**src/rtl/gecko_print_pkg.sv**
```systemverilog
// Shared types and constants for the gecko print UART transmitter.
// Pure declarations; no logic, no latency, no flow control.
package gecko_print_pkg;

    localparam int UART_DATA_BITS = 8;

    typedef enum logic [1:0] {
        IDLE  = 2'd0,
        START = 2'd1,
        DATA  = 2'd2,
        STOP  = 2'd3
    } uart_tx_state_t;

endpackage

```
**src/rtl/gecko_print_fifo.sv**
```systemverilog
// Byte FIFO, registered count, head read combinationally (0-cycle pop data).
// Push refused when full even if a pop occurs in the same cycle; pop ignored when empty.
module gecko_print_fifo
    import gecko_print_pkg::*;
#(
    parameter int DEPTH = 16,
    parameter int CNT_W = $clog2(DEPTH + 1)
) (
    input  logic                      clk,
    input  logic                      rst,
    input  logic                      push_vld,
    output logic                      push_rdy,
    input  logic [UART_DATA_BITS-1:0] push_dat,
    input  logic                      pop_en,
    output logic [UART_DATA_BITS-1:0] pop_dat,
    output logic [CNT_W-1:0]          count
);

    localparam int PTR_W = $clog2(DEPTH);
    localparam logic [PTR_W-1:0] PTR_ONE = 1;
    localparam logic [CNT_W-1:0] CNT_ONE = 1;
    localparam logic [CNT_W-1:0] CNT_FULL = CNT_W'(DEPTH);

    logic [UART_DATA_BITS-1:0] mem_q [DEPTH];
    logic [PTR_W-1:0]          wr_ptr_q, wr_ptr_d;
    logic [PTR_W-1:0]          rd_ptr_q, rd_ptr_d;
    logic [CNT_W-1:0]          count_q, count_d;
    logic                      push_fire;
    logic                      pop_fire;

    // Full/empty come from the count so pointers may wrap freely.
    assign push_rdy  = (count_q != CNT_FULL) && rst;
    assign push_fire = push_vld && push_rdy;
    assign pop_fire  = pop_en && (count_q != '0);
    assign pop_dat   = mem_q[rd_ptr_q];
    assign count     = count_q;

    always_comb begin
        wr_ptr_d = wr_ptr_q;
        rd_ptr_d = rd_ptr_q;
        count_d  = count_q;
        if (push_fire) begin
            wr_ptr_d = wr_ptr_q + PTR_ONE;
        end
        if (pop_fire) begin
            rd_ptr_d = rd_ptr_q + PTR_ONE;
        end
        case ({push_fire, pop_fire})
            2'b10:   count_d = count_q + CNT_ONE;
            2'b01:   count_d = count_q - CNT_ONE;
            default: count_d = count_q;
        endcase
    end

    always_ff @(posedge clk) begin
        if (!rst) begin
            wr_ptr_q <= '0;
            rd_ptr_q <= '0;
            count_q  <= '0;
        end else begin
            wr_ptr_q <= wr_ptr_d;
            rd_ptr_q <= rd_ptr_d;
            count_q  <= count_d;
        end
    end

    always_ff @(posedge clk) begin
        if (push_fire) begin
            mem_q[wr_ptr_q] <= push_dat;
        end
    end

endmodule

```
**src/rtl/gecko_print_uart_tx.sv**
```systemverilog
// Print stream to 8N1 UART TX, LSB first; tx falls the cycle after the pop, frame 10*CLKS_PER_BIT.
// Backpressure: print_ready low only when the input FIFO is full or in reset.
module gecko_print_uart_tx
    import gecko_print_pkg::*;
#(
    parameter int CLKS_PER_BIT = 868,
    parameter int FIFO_DEPTH   = 16,
    parameter int COUNT_WIDTH  = $clog2(FIFO_DEPTH + 1)
) (
    input  logic                      clk,
    input  logic                      rst,
    input  logic                      print_valid,
    output logic                      print_ready,
    input  logic [UART_DATA_BITS-1:0] print_data,
    output logic                      uart_tx,
    output logic                      busy,
    output logic [COUNT_WIDTH-1:0]    fifo_count
);

    localparam int BAUD_W = $clog2(CLKS_PER_BIT);
    localparam logic [BAUD_W-1:0] BAUD_LAST = BAUD_W'(CLKS_PER_BIT - 1);
    localparam logic [BAUD_W-1:0] BAUD_ONE  = 1;
    localparam logic [2:0]        BIT_LAST  = 3'(UART_DATA_BITS - 1);

    if (CLKS_PER_BIT < 2) begin : g_bad_clks_per_bit
        $error("gecko_print_uart_tx: CLKS_PER_BIT must be >= 2");
    end
    if (FIFO_DEPTH < 2 || (FIFO_DEPTH & (FIFO_DEPTH - 1)) != 0) begin : g_bad_fifo_depth
        $error("gecko_print_uart_tx: FIFO_DEPTH must be a power of 2, >= 2");
    end

    uart_tx_state_t            state_q, state_d;
    logic [BAUD_W-1:0]         baud_q, baud_d;
    logic [2:0]                bit_q, bit_d;
    logic [UART_DATA_BITS-1:0] shift_q, shift_d;
    logic                      tx_q, tx_d;

    logic                      pop_en;
    logic [UART_DATA_BITS-1:0] head_dat;
    logic                      fifo_empty;
    logic                      baud_last;

    gecko_print_fifo #(
        .DEPTH (FIFO_DEPTH),
        .CNT_W (COUNT_WIDTH)
    ) u_fifo (
        .clk      (clk),
        .rst      (rst),
        .push_vld (print_valid),
        .push_rdy (print_ready),
        .push_dat (print_data),
        .pop_en   (pop_en),
        .pop_dat  (head_dat),
        .count    (fifo_count)
    );

    assign fifo_empty = (fifo_count == '0);
    assign baud_last  = (baud_q == BAUD_LAST);
    assign uart_tx    = tx_q;
    assign busy       = (state_q != IDLE) || !fifo_empty;

    always_ff @(posedge clk) begin
        if (!rst) begin
            state_q <= IDLE;
            baud_q  <= '0;
            bit_q   <= '0;
            shift_q <= '0;
            tx_q    <= 1'b1;
        end else begin
            state_q <= state_d;
            baud_q  <= baud_d;
            bit_q   <= bit_d;
            shift_q <= shift_d;
            tx_q    <= tx_d;
        end
    end

    always_comb begin
        state_d = state_q;
        baud_d  = baud_q;
        bit_d   = bit_q;
        shift_d = shift_q;
        pop_en  = 1'b0;
        unique case (state_q)
            IDLE: begin
                if (!fifo_empty) begin
                    pop_en  = 1'b1;
                    shift_d = head_dat;
                    baud_d  = '0;
                    state_d = START;
                end
            end
            START: begin
                if (baud_last) begin
                    baud_d  = '0;
                    bit_d   = '0;
                    state_d = DATA;
                end else begin
                    baud_d = baud_q + BAUD_ONE;
                end
            end
            DATA: begin
                if (baud_last) begin
                    baud_d  = '0;
                    shift_d = shift_q >> 1;
                    bit_d   = bit_q + 3'd1;
                    if (bit_q == BIT_LAST) begin
                        state_d = STOP;
                    end
                end else begin
                    baud_d = baud_q + BAUD_ONE;
                end
            end
            STOP: begin
                if (baud_last) begin
                    baud_d = '0;
                    // Chain straight into the next start bit when data is waiting.
                    if (!fifo_empty) begin
                        pop_en  = 1'b1;
                        shift_d = head_dat;
                        state_d = START;
                    end else begin
                        state_d = IDLE;
                    end
                end else begin
                    baud_d = baud_q + BAUD_ONE;
                end
            end
            default: begin
                state_d = IDLE;
            end
        endcase
    end

    // Line level follows the state being entered, so tx_q lines up with state_q.
    always_comb begin
        tx_d = 1'b1;
        unique case (state_d)
            IDLE:    tx_d = 1'b1;
            START:   tx_d = 1'b0;
            DATA:    tx_d = shift_d[0];
            STOP:    tx_d = 1'b1;
            default: tx_d = 1'b1;
        endcase
    end

endmodule

```
**config.mk**
```make
export PLATFORM = asap7
export DESIGN_NAME = gecko_print_uart_tx
export DESIGN_NICKNAME = d
export VERILOG_FILES = /design/src/rtl/gecko_print_pkg.sv /design/src/rtl/gecko_print_fifo.sv /design/src/rtl/gecko_print_uart_tx.sv
export SDC_FILE = /design/constraint.sdc
export NUM_CORES = 1
export LEC_CHECK = 0
export ABC_CLOCK_PERIOD_IN_PS = 1110
export BUFFER_PORTS_ARGS = -buffer_cell BUFx2_ASAP7_75t_R
export CAP_MARGIN = 20
export CORE_AREA = 1 1 23.5 23.7
export CORNER = TC
export DETAILED_ROUTE_END_ITERATION = 8
export DIE_AREA = 0 0 24.5 24.7
export PLACE_DENSITY_LB_ADDON = 0.15
export SYNTH_ARGS = -nofsm -noshare
export SYNTH_HDL_FRONTEND = slang
export SYNTH_HIERARCHICAL = 1
export SYNTH_MINIMUM_KEEP_SIZE = 0
export SYNTH_SLANG_ARGS = --single-unit
```
**constraint.sdc**
```tcl
# times in ps, capacitances in fF
create_clock -name clk -period 1110 [get_ports clk]
set_input_delay 111 -clock clk [delete_from_list [all_inputs] [get_ports clk]]
set_output_delay 111 -clock clk [all_outputs]
set_load 5 [all_outputs]
```
# Word level (Yosys, flattened, before mapping)
# Memories as Yosys holds them, arrays and structs flattened. A register that Yosys moved wholly into a read port is not among the register bits.
# Cells that the tools add are included.
[classes] add_sub_neg=6 n_mux=26 n_eq_ne=15 n_reduce_logical=17
[ops] operator="$mux W8" count=3
[ops] operator="$pmux W8 S3" count=1
[ops] operator="$mux W10" count=2
[ops] operator="$pmux W10 S2" count=1
[ops] operator="$add A10 B1 Y10 const B" count=1
[ops] operator="$eq A10 B10 Y1 const B" count=1
[ops] operator="$eq A2 B2 Y1 const B" count=5
[ops] operator="$mux W2" count=5
[ops] operator="$pmux W5 S2" count=1
[ops] operator="$add A4 B1 Y4 const B" count=2
[ops] operator="$mux W4" count=2
[ops] operator="$ne A2 B2 Y1 const B" count=4
[ops] operator="$pmux W2 S4" count=1
[ops] operator="$eq A2 B1 Y1 const B" count=3
[ops] operator="$mux W3" count=2
[ops] operator="$pmux W3 S2" count=1
[ops] operator="$reduce_and A3 Y1" count=2
[ops] operator="$reduce_bool A2 Y1" count=3
[ops] operator="$add A5 B1 Y5 const B" count=1
[ops] operator="$logic_not A5 Y1" count=1
[ops] operator="$mux W1" count=5
[ops] operator="$ne A5 B5 Y1 const B" count=1
[ops] operator="$reduce_bool A5 Y1" count=1
[ops] operator="$sub A5 B1 Y5 const B" count=1
[ops] operator="11 further kinds" count=14
[totals] reg_bits=37 elab_cells=74 out_inout_bits=8 n_memories=1 ramBits=128 input_bits=11
[memory_table] name="u_fifo.mem_q" words=16 word_bits=8 read_ports=1 rd_ports_with_merged_regs=1 wr=1 line="gecko_print_fifo.sv:24" rtl="logic [UART_DATA_BITS-1:0] mem_q [DEPTH];"

# Longest topological paths before layout
# Gate-level depths: netlist of the first run.
[logic_depth] word_depth=7 mapped_depth=16 ltp_nobuf=15

# Cells and area by module
# Netlist of the first run, hierarchy kept.
[by_module_without_submodules] mod="gecko_print_fifo" instances=1 cells_each=809 area_per_inst_um2=103.256 seq_area_each_um2=42.282
[by_module_without_submodules] mod="gecko_print_uart_tx" instances=1 cells_each=165 area_per_inst_um2=21.068 seq_area_each_um2=6.998

# Least setup slack after synthesis of the first run
# Ideal clock, no wire load.
[synth_path] path_type="register to register" from="register baud_q[0]" to="register u_fifo.count_q[4], in the netlist u_fifo/count[4]" synth_period_minus_slack_ps=511.6 slack_ps=598.4 stages_incl_launch_ff=16 arrival_time_ps=494.4 required_ps=1092.7 path_cell_list="DFFHQNx1 OR2x2 OR5x1 NOR2x1 AO21x1 AND3x1 INVx1 AO21x1 BUFx3 NOR2x1 FAx1 INVx1 AND5x1 AO22x1 XNOR2x2 AND2x2"
[synth_between] elab_chain_cells=6
[synth_lines] item="start: declaration" line="gecko_print_uart_tx.sv:33" rtl="logic [BAUD_W-1:0] baud_q, baud_d;"
[synth_lines] item="start signal: assignment" line="gecko_print_uart_tx.sv:71" rtl="baud_q <= baud_d;"
[synth_lines] item="$eq A10 B10 Y1 *" line="gecko_print_uart_tx.sv:58" rtl="assign baud_last = (baud_q == BAUD_LAST);"
[synth_lines] item="$mux W1 *" line="gecko_print_uart_tx.sv:115" rtl="if (baud_last) begin"
[synth_lines] item="$pmux W1 S2 *" line="gecko_print_uart_tx.sv:84" rtl="unique case (state_q)"
[synth_lines] item="via pop_en" line="gecko_print_uart_tx.sv:38" rtl="logic pop_en;"
[synth_lines] item="$logic_and A1 B1 Y1 *" line="gecko_print_fifo.sv:34" rtl="assign pop_fire = pop_en && (count_q != '0);"
[synth_lines] item="$eq A2 B1 Y1 or $eq A2 B2 Y1 (tied branches)" line="gecko_print_fifo.sv:48" rtl="case ({push_fire, pop_fire})"
[synth_lines] item="$pmux W5 S2 or $reduce_bool A2 Y1 (tied branches)"
[synth_lines] item="end signal: assignment" line="gecko_print_fifo.sv:63" rtl="count_q <= count_d;"
[synth_lines] item="end: declaration" line="gecko_print_fifo.sv:27" rtl="logic [CNT_W-1:0] count_q, count_d;"
# Mark *: on every way through the listed nets, which the timed path passes. The rest lies on a longest branch.
# A chain may end at the register's enable or synchronous reset.

# Worst setup path in the final report of the first run
[layout_path] from="register baud_q[0]" to="register u_fifo.count_q[3], in the netlist u_fifo/count[3]"
# Same word-level chain as after synthesis.

==> impl_metrics.csv, run 1 <==
group,metric,value,unit
pwr,power,0.696,mW
hold_path,holdCritPathClass,"register to register",
final_layout,drive_above_1_share,0.225,
logic_synthesis,yosys.area_share.adder,0.00328,
cts,cts_tree,"done",
logic_synthesis,synth-compound-area-share,0.249,
logic_synthesis,syn_area,124,sq um
run_status,outcome,"finished clean",
logic_synthesis,synth_top_area_frac,0.396,
pwr,peakVddDrop,0.00173,V
final_layout,antenna_cells,0,
cts,htree_levels,4,
setup_path,max_stage_delay,71,ps
sta,post-route-period-util,0.509,
global_routing,grt_pass1_wl,4.05,mm
setup_path,worstSetupStartpointType,"register",
logic_synthesis,synth.largest_area_cell,"DFFHQNx1",
placement,place_congestion,0.519,
logic_synthesis,netlist_instances,974,
route,wl,2.67,mm
sta,final_hold_viol_count,0,
route,drtAntennaViolNets,0,
logic_synthesis,syn_nets,987,
logic_synthesis,synth_comb_area_leader,"compound AO/OA/AOI/OAI gates",
global_routing,grt_pass1_vias,7187,
logic_synthesis,synth-seq-area-share,0.396,
global_routing,grt_max_degree,58,
sta,drv_slew,0,
setup_path,crit_top_cell,"INVx1",
placement,dp_hpwl,1.72,mm
logic_synthesis,synth.distinct_cells,35,
sta,rsz0062_at_grt,"no",
route,wirelength_m2,1.22,mm
pwr,p_leak,118,nW
route,routed_via_density,6.87,
floorplan,fp.dieH,24.7,um
route,firstDrtPassIters,4,
sta,slew_headroom,0.407,
logic_synthesis,ys_top_cells_by_count,"169 x DFFHQNx1, 118 x NAND2x1, 111 x AO21x1",
setup_path,cp.arrival,629,ps
floorplan,initial_core_util,0.247,
cts,clock_path_buffers,2,
route,wl_per_cell,2.40,um
logic_synthesis,avgSynthCellArea,0.128,sq um
sta,fmax,1770,MHz
cts,cts_setup_buffers,0,
cts,root_buffer,"BUFx8",
cts,cts.sinks,169,
route,drc,0,
route,vias,7623,
final_layout,final_area,131,sq um
placement,dpl_cell_area,122,sq um
setup_path,worstSetupPathType,"register to register",
logic_synthesis,synthArstFlopShare,0,
final_layout,nNetsFinal,943,
sta,whs,52.0,ps
route,drt_iter0_drc,139,
cts,cts_buffers,17,
cts,cts-resized-gates,0,
floorplan,die-area,605,sq um
logic_synthesis,yosys.area_share.simple,0.235,
floorplan,num_rows,83,
cts,clkLatencyLatePin,82,ps
logic_synthesis,synth_flop_cell,"DFFHQNx1",
final_layout,final_core_util,0.259,
sta,clock_skew,8.90,ps
sta,setup_tns,0,ps
setup_path,reg2reg_slack,545,ps
logic_synthesis,yosys-top-cells-area,"DFFHQNx1 40%, NAND2x1 8.3%, AO21x1 7.8%, NOR2x1 6.5%, OA211x2 6.0%",
global_routing,grt_usage,0.0550,
logic_synthesis,synth-seq-cells,169,
global_routing,grt_overflow,0,
setup_path,cp_slowest_cell,"DFFHQNx1",
floorplan,core_area,503,sq um
sta,finalSetupViolCount,0,
setup_path,crit_fanout,9,
logic_synthesis,yosysMostFrequentCell,"DFFHQNx1",
floorplan,ios,19,
route,m4_length,86,um
cts,ctsHoldBuffers,0,
final_layout,areaGrowthSynthToFinish,5.02,%
setup_path,cp.required,1174,ps
logic_synthesis,synth_xor_area_frac,0.0116,
job,cap_viol_max_count,0,
logic_synthesis,yosys_warnings,33,
floorplan,die_w,24.5,um
sta,tightest_slew,190,ps
setup_path,cp_cell_sequence,"OR2x2 > OR5x1 > NOR2x1 > AO21x1 > AND3x1 > INVx1 > AO21x1 > NOR2x1 > FAx1 > INVx1 > FAx1 > INVx1 > NOR3x1 > OR3x1 > AOI21x1",
pwr,powerDensity,5330,nW/um^2
placement,portBuffers,18,
cts,path_clk_slew,17,ps
route,wl_m3,1.32,mm
sta,fin_crit,565,ps
setup_path,end_kind,"register",
layout make-up:
cell class | instances | area, sq um
sequential | 169 | 49.3
timing repair buffer | 21 | 1.57
clock buffer | 22 | 6.66
multi-input combinational | 631 | 62.1
fill | 2211 | 373
inverter | 90 | 3.95
tap | 166 | 4.84
clock inverter | 10 | 2.13
power breakdown:
| part | leakage (nW) | switching, mW | internal, mW |
|---|---|---|---|
| Sequential | 37.0 | 0.0309 | 0.227 |
| Combinational | 68.6 | 0.110 | 0.108 |
| Clock | 11.9 | 0.0870 | 0.134 |
metal layers:
layer	global-route usage	part of all wire
M2	0.128	0.46
M3	0.111	0.49
M4	0.0150	0.032
M5	0.0126	0.014
M6	0	0
M7	0	0
worst paths after layout:
kind                                      from                            to  cells past startpoint
hold / removal    u_fifo/mem_q[5][6]$_DFFE_PP_  u_fifo/mem_q[5][6]$_DFFE_PP_                      1
setup reg to reg        baud_q[0]$_SDFFE_PN0P_  u_fifo/count[3]$_SDFFE_PN0P_                     15
setup / recovery        baud_q[0]$_SDFFE_PN0P_  u_fifo/count[3]$_SDFFE_PN0P_                     15
hold reg to reg   u_fifo/mem_q[5][6]$_DFFE_PP_  u_fifo/mem_q[5][6]$_DFFE_PP_                      1
cells in the final DEF (no fill, tap or decap), types with 13 or more instances in the layout:
master and count:
AND2x2 13, INVx1 89, NOR2x1 92, OA21x2 40
DFFHQNx1 168, OA211x2 64, OR3x1 33, OAI21x1 44
AO21x1 111, BUFx2 19, NAND2x1 118, OR2x2 20
AND3x1 28, BUFx16f 16
state kept, by name, indices dropped and copies added (netlist names), named ones only:
| name | count |
|---|---|
| baud_q | 10 |
| bit_q | 3 |
| shift_q | 8 |
| state_q | 2 |
| u_fifo/count | 5 |
| u_fifo/mem_q | 128 |
| u_fifo/rd_ptr_q | 4 |
| u_fifo/wr_ptr_q | 4 |
| uart_tx | 1 |
critical path: cells and delay by family (launching register included):
kind / cells / cell delay (ps)
and+or+nand+nor: 7 / 258
buffers and inverters: 3 / 56
DFF: 1 / 71
AOI/OAI and AO/OA: 3 / 99
adders and majority gates: 2 / 55
through the flow:
stage	worst slack, ps	cells
2_1_floorplan	598	974
3_3_place_gp	552	1077
3_5_place_dp	549	1077
4_1_cts	545	1109
5_1_grt	507	1109
6_report	545	1109
cells by family after synthesis:
kind of cell / Yosys count
AOI/OAI and AO/OA: 292
xor gates and xnor gates: 9
adders and majority gates: 2
buffers and inverters: 174
DFF: 169
and+or+nand+nor: 328
No activity file was read; power rests on OpenSTA's default activity.
==> run 2, diff against run 1 <==
Settings changed: ABC_CLOCK_PERIOD_IN_PS 1110 to 549.
Clock period 1110 ps to 549 ps, I/O delays scaled along.
==> impl_metrics.csv, run 2 (same netlist as run 1, synthesis figures left out) <==
group,metric,value,unit
cts,htree_levels,4,
route,drc,0,
cts,cts-resized-gates,0,
placement,place_congestion,0.533,
final_layout,largest_register_ffs,128,
setup_path,critPathLaunch,"baud_q[1]$_SDFFE_PN0P_",
global_routing,use_m4,0.0139,
sta,fin_crit,506,ps
hold_path,hp-start,"print_data[6]",
global_routing,grt_pass1_vias,6991,
pwr,peakVddDrop,0.00332,V
pwr,power,1.40,mW
floorplan,die_w,24.5,um
pwr,powerDensity,10700,nW/um^2
floorplan,ios,19,
global_routing,grtUsagem2,0.130,
route,firstDrtPassIters,3,
sta,slew_headroom,0.450,
global_routing,grt_overflow,0,
sta,fmax,1980,MHz
sta,setup_tns,0,ps
run_status,outcome,"finished clean",
hold_path,holdCritPathClass,"input port to register",
cts,cts.sinks,169,
sta,tightest_slew,176,ps
global_routing,grt_use_m3,0.105,
cts,clock_path_buffers,2,
final_layout,drive_above_1_share,0.231,
setup_path,path_buf_inv,3,
placement,dp_hpwl,1.71,mm
route,drt_iter0_drc,114,
final_layout,largestRegisters,"u_fifo/mem_q (128), baud_q (10), shift_q (8)",
final_layout,final_common_cell,"DFFHQNx1",
cts,cts_tree,"done",
floorplan,num_rows,83,
sta,post-route-period-util,0.922,
setup_path,cp.arrival,569,ps
setup_path,worstSetupPathType,"register to register",
pwr,p_leak,118,nW
setup_path,path_delay_family,"simple AND/OR/NAND/NOR gates",
setup_path,max_stage_delay,64,ps
cts,ctsHoldBuffers,0,
setup_path,worstSetupStartpointType,"register",
final_layout,mostFrequentLayoutCells,"168 x DFFHQNx1, 118 x NAND2x1, 111 x AO21x1",
setup_path,crit_fanout,7,
cts,path_clk_slew,14,ps
sta,rsz0062_at_grt,"no",
sta,final_hold_viol_count,0,
route,wl_per_cell,2.37,um
final_layout,antenna_cells,0,
final_layout,top_register,"u_fifo/mem_q",
setup_path,crit_top_cell,"INVx1",
placement,portBuffers,18,
setup_path,cp.required,612,ps
route,drtAntennaViolNets,0,
global_routing,grt_max_degree,75,
cts,clkLatencyLatePin,84,ps
global_routing,grt_usage,0.0549,
route,wl,2.65,mm
floorplan,fp.dieH,24.7,um
route,routed_via_density,6.96,
setup_path,timing.rr.start,"baud_q[1]$_SDFFE_PN0P_",
final_layout,areaGrowthSynthToFinish,4.86,%
global_routing,grt_pass1_wl,3.99,mm
floorplan,initial_core_util,0.247,
final_layout,nNetsFinal,951,
cts,root_buffer,"BUFx8",
global_routing,grt-busiest-layer,"M2",
floorplan,die-area,605,sq um
job,cap_viol_max_count,0,
cts,cts_setup_buffers,0,
setup_path,cp_slowest_cell,"DFFHQNx1",
route,vias,7769,
setup_path,end_kind,"register",
sta,finalSetupViolCount,0,
sta,drv_slew,0,
floorplan,core_area,503,sq um
cts,cts_buffers,17,
sta,clock_skew,10.4,ps
setup_path,cp_cell_sequence,"OR2x2 > OR5x1 > NOR2x1 > AO21x1 > AND3x1 > INVx1 > AO21x1 > NOR2x1 > FAx1 > INVx1 > FAx1 > INVx1 > NOR3x1 > OR3x1 > AOI21x1",
==> run 2: layout make-up <==
| class | count | area [sq um] |
|---|---|---|
| timing repair buffer | 29 | 2.39 |
| sequential | 169 | 49.3 |
| inverter | 90 | 3.95 |
| tap | 166 | 4.84 |
| multi-input combinational | 631 | 62.1 |
| fill | 2209 | 373 |
| clock buffer | 24 | 6.49 |
| clock inverter | 8 | 1.28 |
==> run 2: power breakdown <==
| group | total [mW] | leakage (nW) | internal (mW) | switching [mW] |
|---|---|---|---|---|
| combinational | 0.470 | 70.2 | 0.225 | 0.246 |
| clock | 0.427 | 11.1 | 0.256 | 0.171 |
| sequential | 0.502 | 37.0 | 0.459 | 0.0429 |
==> run 2: routing by layer <==
layer	wire length, um	up-vias	share of wire
M1	-	3180	-
M2	1230	4361	0.46
M3	1270	188	0.48
M4	80	40	0.030
M5	71	0	0.027
M6	0	0	0
M7	0	-	0
==> run 2: worst reg2reg max path: cells and delay by family, from the launching register on <==
family,cells,stage delay (ps)
AND/OR/NAND/NOR,7,231
AO/OA/AOI/OAI,3,80
flip-flops,1,64
buffers and inverters,3,57
adder cells (fa/ha/maj),2,57
==> run 2: worst paths after layout <==
kind | slack (ps) | cells past startpoint | endpoint
worst max register to register | 43 | 15 | u_fifo/count[3]$_SDFFE_PN0P_
worst min register to register | 52 | 1 | u_fifo/mem_q[3][2]$_DFFE_PP_
worst min-delay path | 23 | 2 | u_fifo/mem_q[9][6]$_DFFE_PP_
worst max-delay path | 43 | 15 | u_fifo/count[3]$_SDFFE_PN0P_
==> run 2: metrics by stage <==
step,std cells,hold WS [ps],setup slack [ps],area (sq um),utilization
2_1_floorplan,974,50.2,37.4,124,-
5_1_grt,1117,22.2,21.5,130,0.259
3_3_place_gp,1085,51.9,46.2,123,0.244
3_5_place_dp,1085,52.3,47.3,123,0.244
6_report,1117,22.9,43.0,130,0.259
4_1_cts,1117,21.0,42.6,130,0.259
==> run 3, diff against run 2 <==
Settings changed: CORE_AREA 1 1 23.5 23.7 to 1 1 17.8 18, DIE_AREA 0 0 24.5 24.7 to 0 0 18.8 19.
==> impl_metrics.csv, run 3 (same netlist as run 1, synthesis figures left out) <==
group,metric,value,unit
final_layout,final_area,128,sq um
sta,setup_tns,0,ps
global_routing,grt_max_degree,49,
cts,clock_path_buffers,2,
route,firstDrtPassIters,4,
final_layout,final_common_cell,"DFFHQNx1",
final_layout,fillCellCount,1465,
pwr,switching_share,0.341,
setup_path,end_kind,"register",
cts,root_buffer,"BUFx4",
placement,place_congestion,0.543,
placement,dp_hpwl,1.50,mm
cts,cts-resized-gates,0,
global_routing,grt_overflow,0,
route,wl,2.26,mm
cts,cts_setup_buffers,0,
setup_path,r2r_cells,14,
pwr,powerDensity,10200,nW/um^2
floorplan,die_w,18.8,um
sta,clock_skew,7.61,ps
route,drc,0,
hold_path,holdCritPathClass,"input port to register",
pwr,internal_power,0.862,mW
sta,fin_crit,503,ps
sta,tightest_slew,173,ps
final_layout,mostFrequentLayoutCells,"168 x DFFHQNx1, 118 x NAND2x1, 111 x AO21x1",
pwr,power_switching,0.446,mW
pwr,p_leak,116,nW
cts,cts_buffers,17,
floorplan,fp.dieH,19,um
floorplan,core_area,280,sq um
route,wl_per_cell,2.10,um
cts,clkLatencyLatePin,87,ps
final_layout,top_register,"u_fifo/mem_q",
sta,drv_slew,0,
run_status,outcome,"finished clean",
pwr,seqPwrFrac,0.386,
setup_path,cp.arrival,581,ps
final_layout,areaGrowthSynthToFinish,3.21,%
setup_path,worstSetupStartpointType,"register",
setup_path,worstSetupPathType,"register to register",
sta,final_hold_viol_count,0,
global_routing,grt_usage,0.0782,
placement,portBuffers,18,
setup_path,crit_fanout,7,
route,vias,7702,
pwr,peakVddDrop,0.00342,V
sta,fmax,1990,MHz
sta,post-route-period-util,0.916,
final_layout,largest_register_ffs,128,
floorplan,initial_core_util,0.444,
setup_path,cp.required,628,ps
route,routed_via_density,7.14,
cts,cts_tree,"done",
route,m4_length,82,um
route,wl_m3,1.10,mm
global_routing,grt_pass1_wl,3.55,mm
sta,rsz0062_at_grt,"no",
final_layout,largestRegisters,"u_fifo/mem_q (128), baud_q (10), shift_q (8)",
sta,slew_headroom,0.459,
route,drtAntennaViolNets,0,
global_routing,grt_pass1_vias,6876,
final_layout,antenna_cells,0,
pwr,comb_power_share,0.350,
floorplan,die-area,357,sq um
route,wirelength_m2,1.05,mm
cts,htree_levels,4,
hold_path,hold_depth,3,
floorplan,ios,19,
sta,finalSetupViolCount,0,
pwr,clkPwrFrac,0.264,
final_layout,drive_above_1_share,0.234,
placement,dpl_cell_area,121,sq um
cts,path_clk_slew,20,ps
final_layout,nNetsFinal,954,
cts,cts.sinks,169,
route,drt_iter0_drc,163,
floorplan,num_rows,62,
job,cap_viol_max_count,0,
cts,ctsHoldBuffers,1,
[run 3: cell type report]
cell class	count	area (sq um)	share of cell area
multi-input combinational	631	62.1	0.484
sequential	169	49.3	0.384
clock buffer	20	4.32	0.0336
inverter	90	3.95	0.0308
tap	124	3.62	0.0282
timing repair buffer	32	2.58	0.0201
clock inverter	12	2.45	0.0191
[run 3: metrics by stage]
stage	util	hold slack [ps]	cells	setup WS, ps	total power, mW
2_1_floorplan	-	50.2	974	37.4	0.930
3_5_place_dp	0.434	52.1	1045	52.3	0.979
5_1_grt	0.458	10.7	1078	26.6	1.35
6_report	0.458	12.9	1078	46.2	1.31
3_3_place_gp	0.434	51.8	1045	54.4	0.979
4_1_cts	0.458	11.5	1078	48.1	1.31
[run 3: final timing paths]
check	startpoint	to	slack, ps
min	rst	u_fifo/count[0]$_SDFFE_PN0P_	13
max reg2reg	baud_q[1]$_SDFFE_PN0P_	u_fifo/count[4]$_SDFFE_PN0P_	46
max	baud_q[1]$_SDFFE_PN0P_	u_fifo/count[4]$_SDFFE_PN0P_	46
min reg2reg	u_fifo/mem_q[5][6]$_DFFE_PP_	u_fifo/mem_q[5][6]$_DFFE_PP_	52
[run 3: layer usage]
metal  vias up  track usage  part of all wire
M7           -            0                 0
M6           0            0                 0
M5           0       0.0144             0.012
M4          29       0.0152             0.036
M3         197        0.156              0.49
M2        4290        0.195              0.46
M1        3186            -                 -
[run 3: critical path, stage by stage (launching register included)]
cell and delay (ps):
DFFHQNx1 65, OR2x2 32, OR5x1 54, NOR2x1 25
AO21x1 39, AND3x1 36, INVx1 10, AO21x1 26
NOR2x1 25, FAx1 34, INVx1 25, AND5x1 43
AO22x1 24, XNOR2x2 35, AND2x2 19
[run 3: power by group through the flow]
stage / Combinational (mW) / Clock, mW / Sequential (mW)
finish: 0.458 / 0.345 / 0.506
CTS: 0.461 / 0.347 / 0.506
global route: 0.481 / 0.358 / 0.509
floorplan: 0.423 / 0 / 0.506
global placement: 0.460 / 0 / 0.520
detailed placement: 0.460 / 0 / 0.520
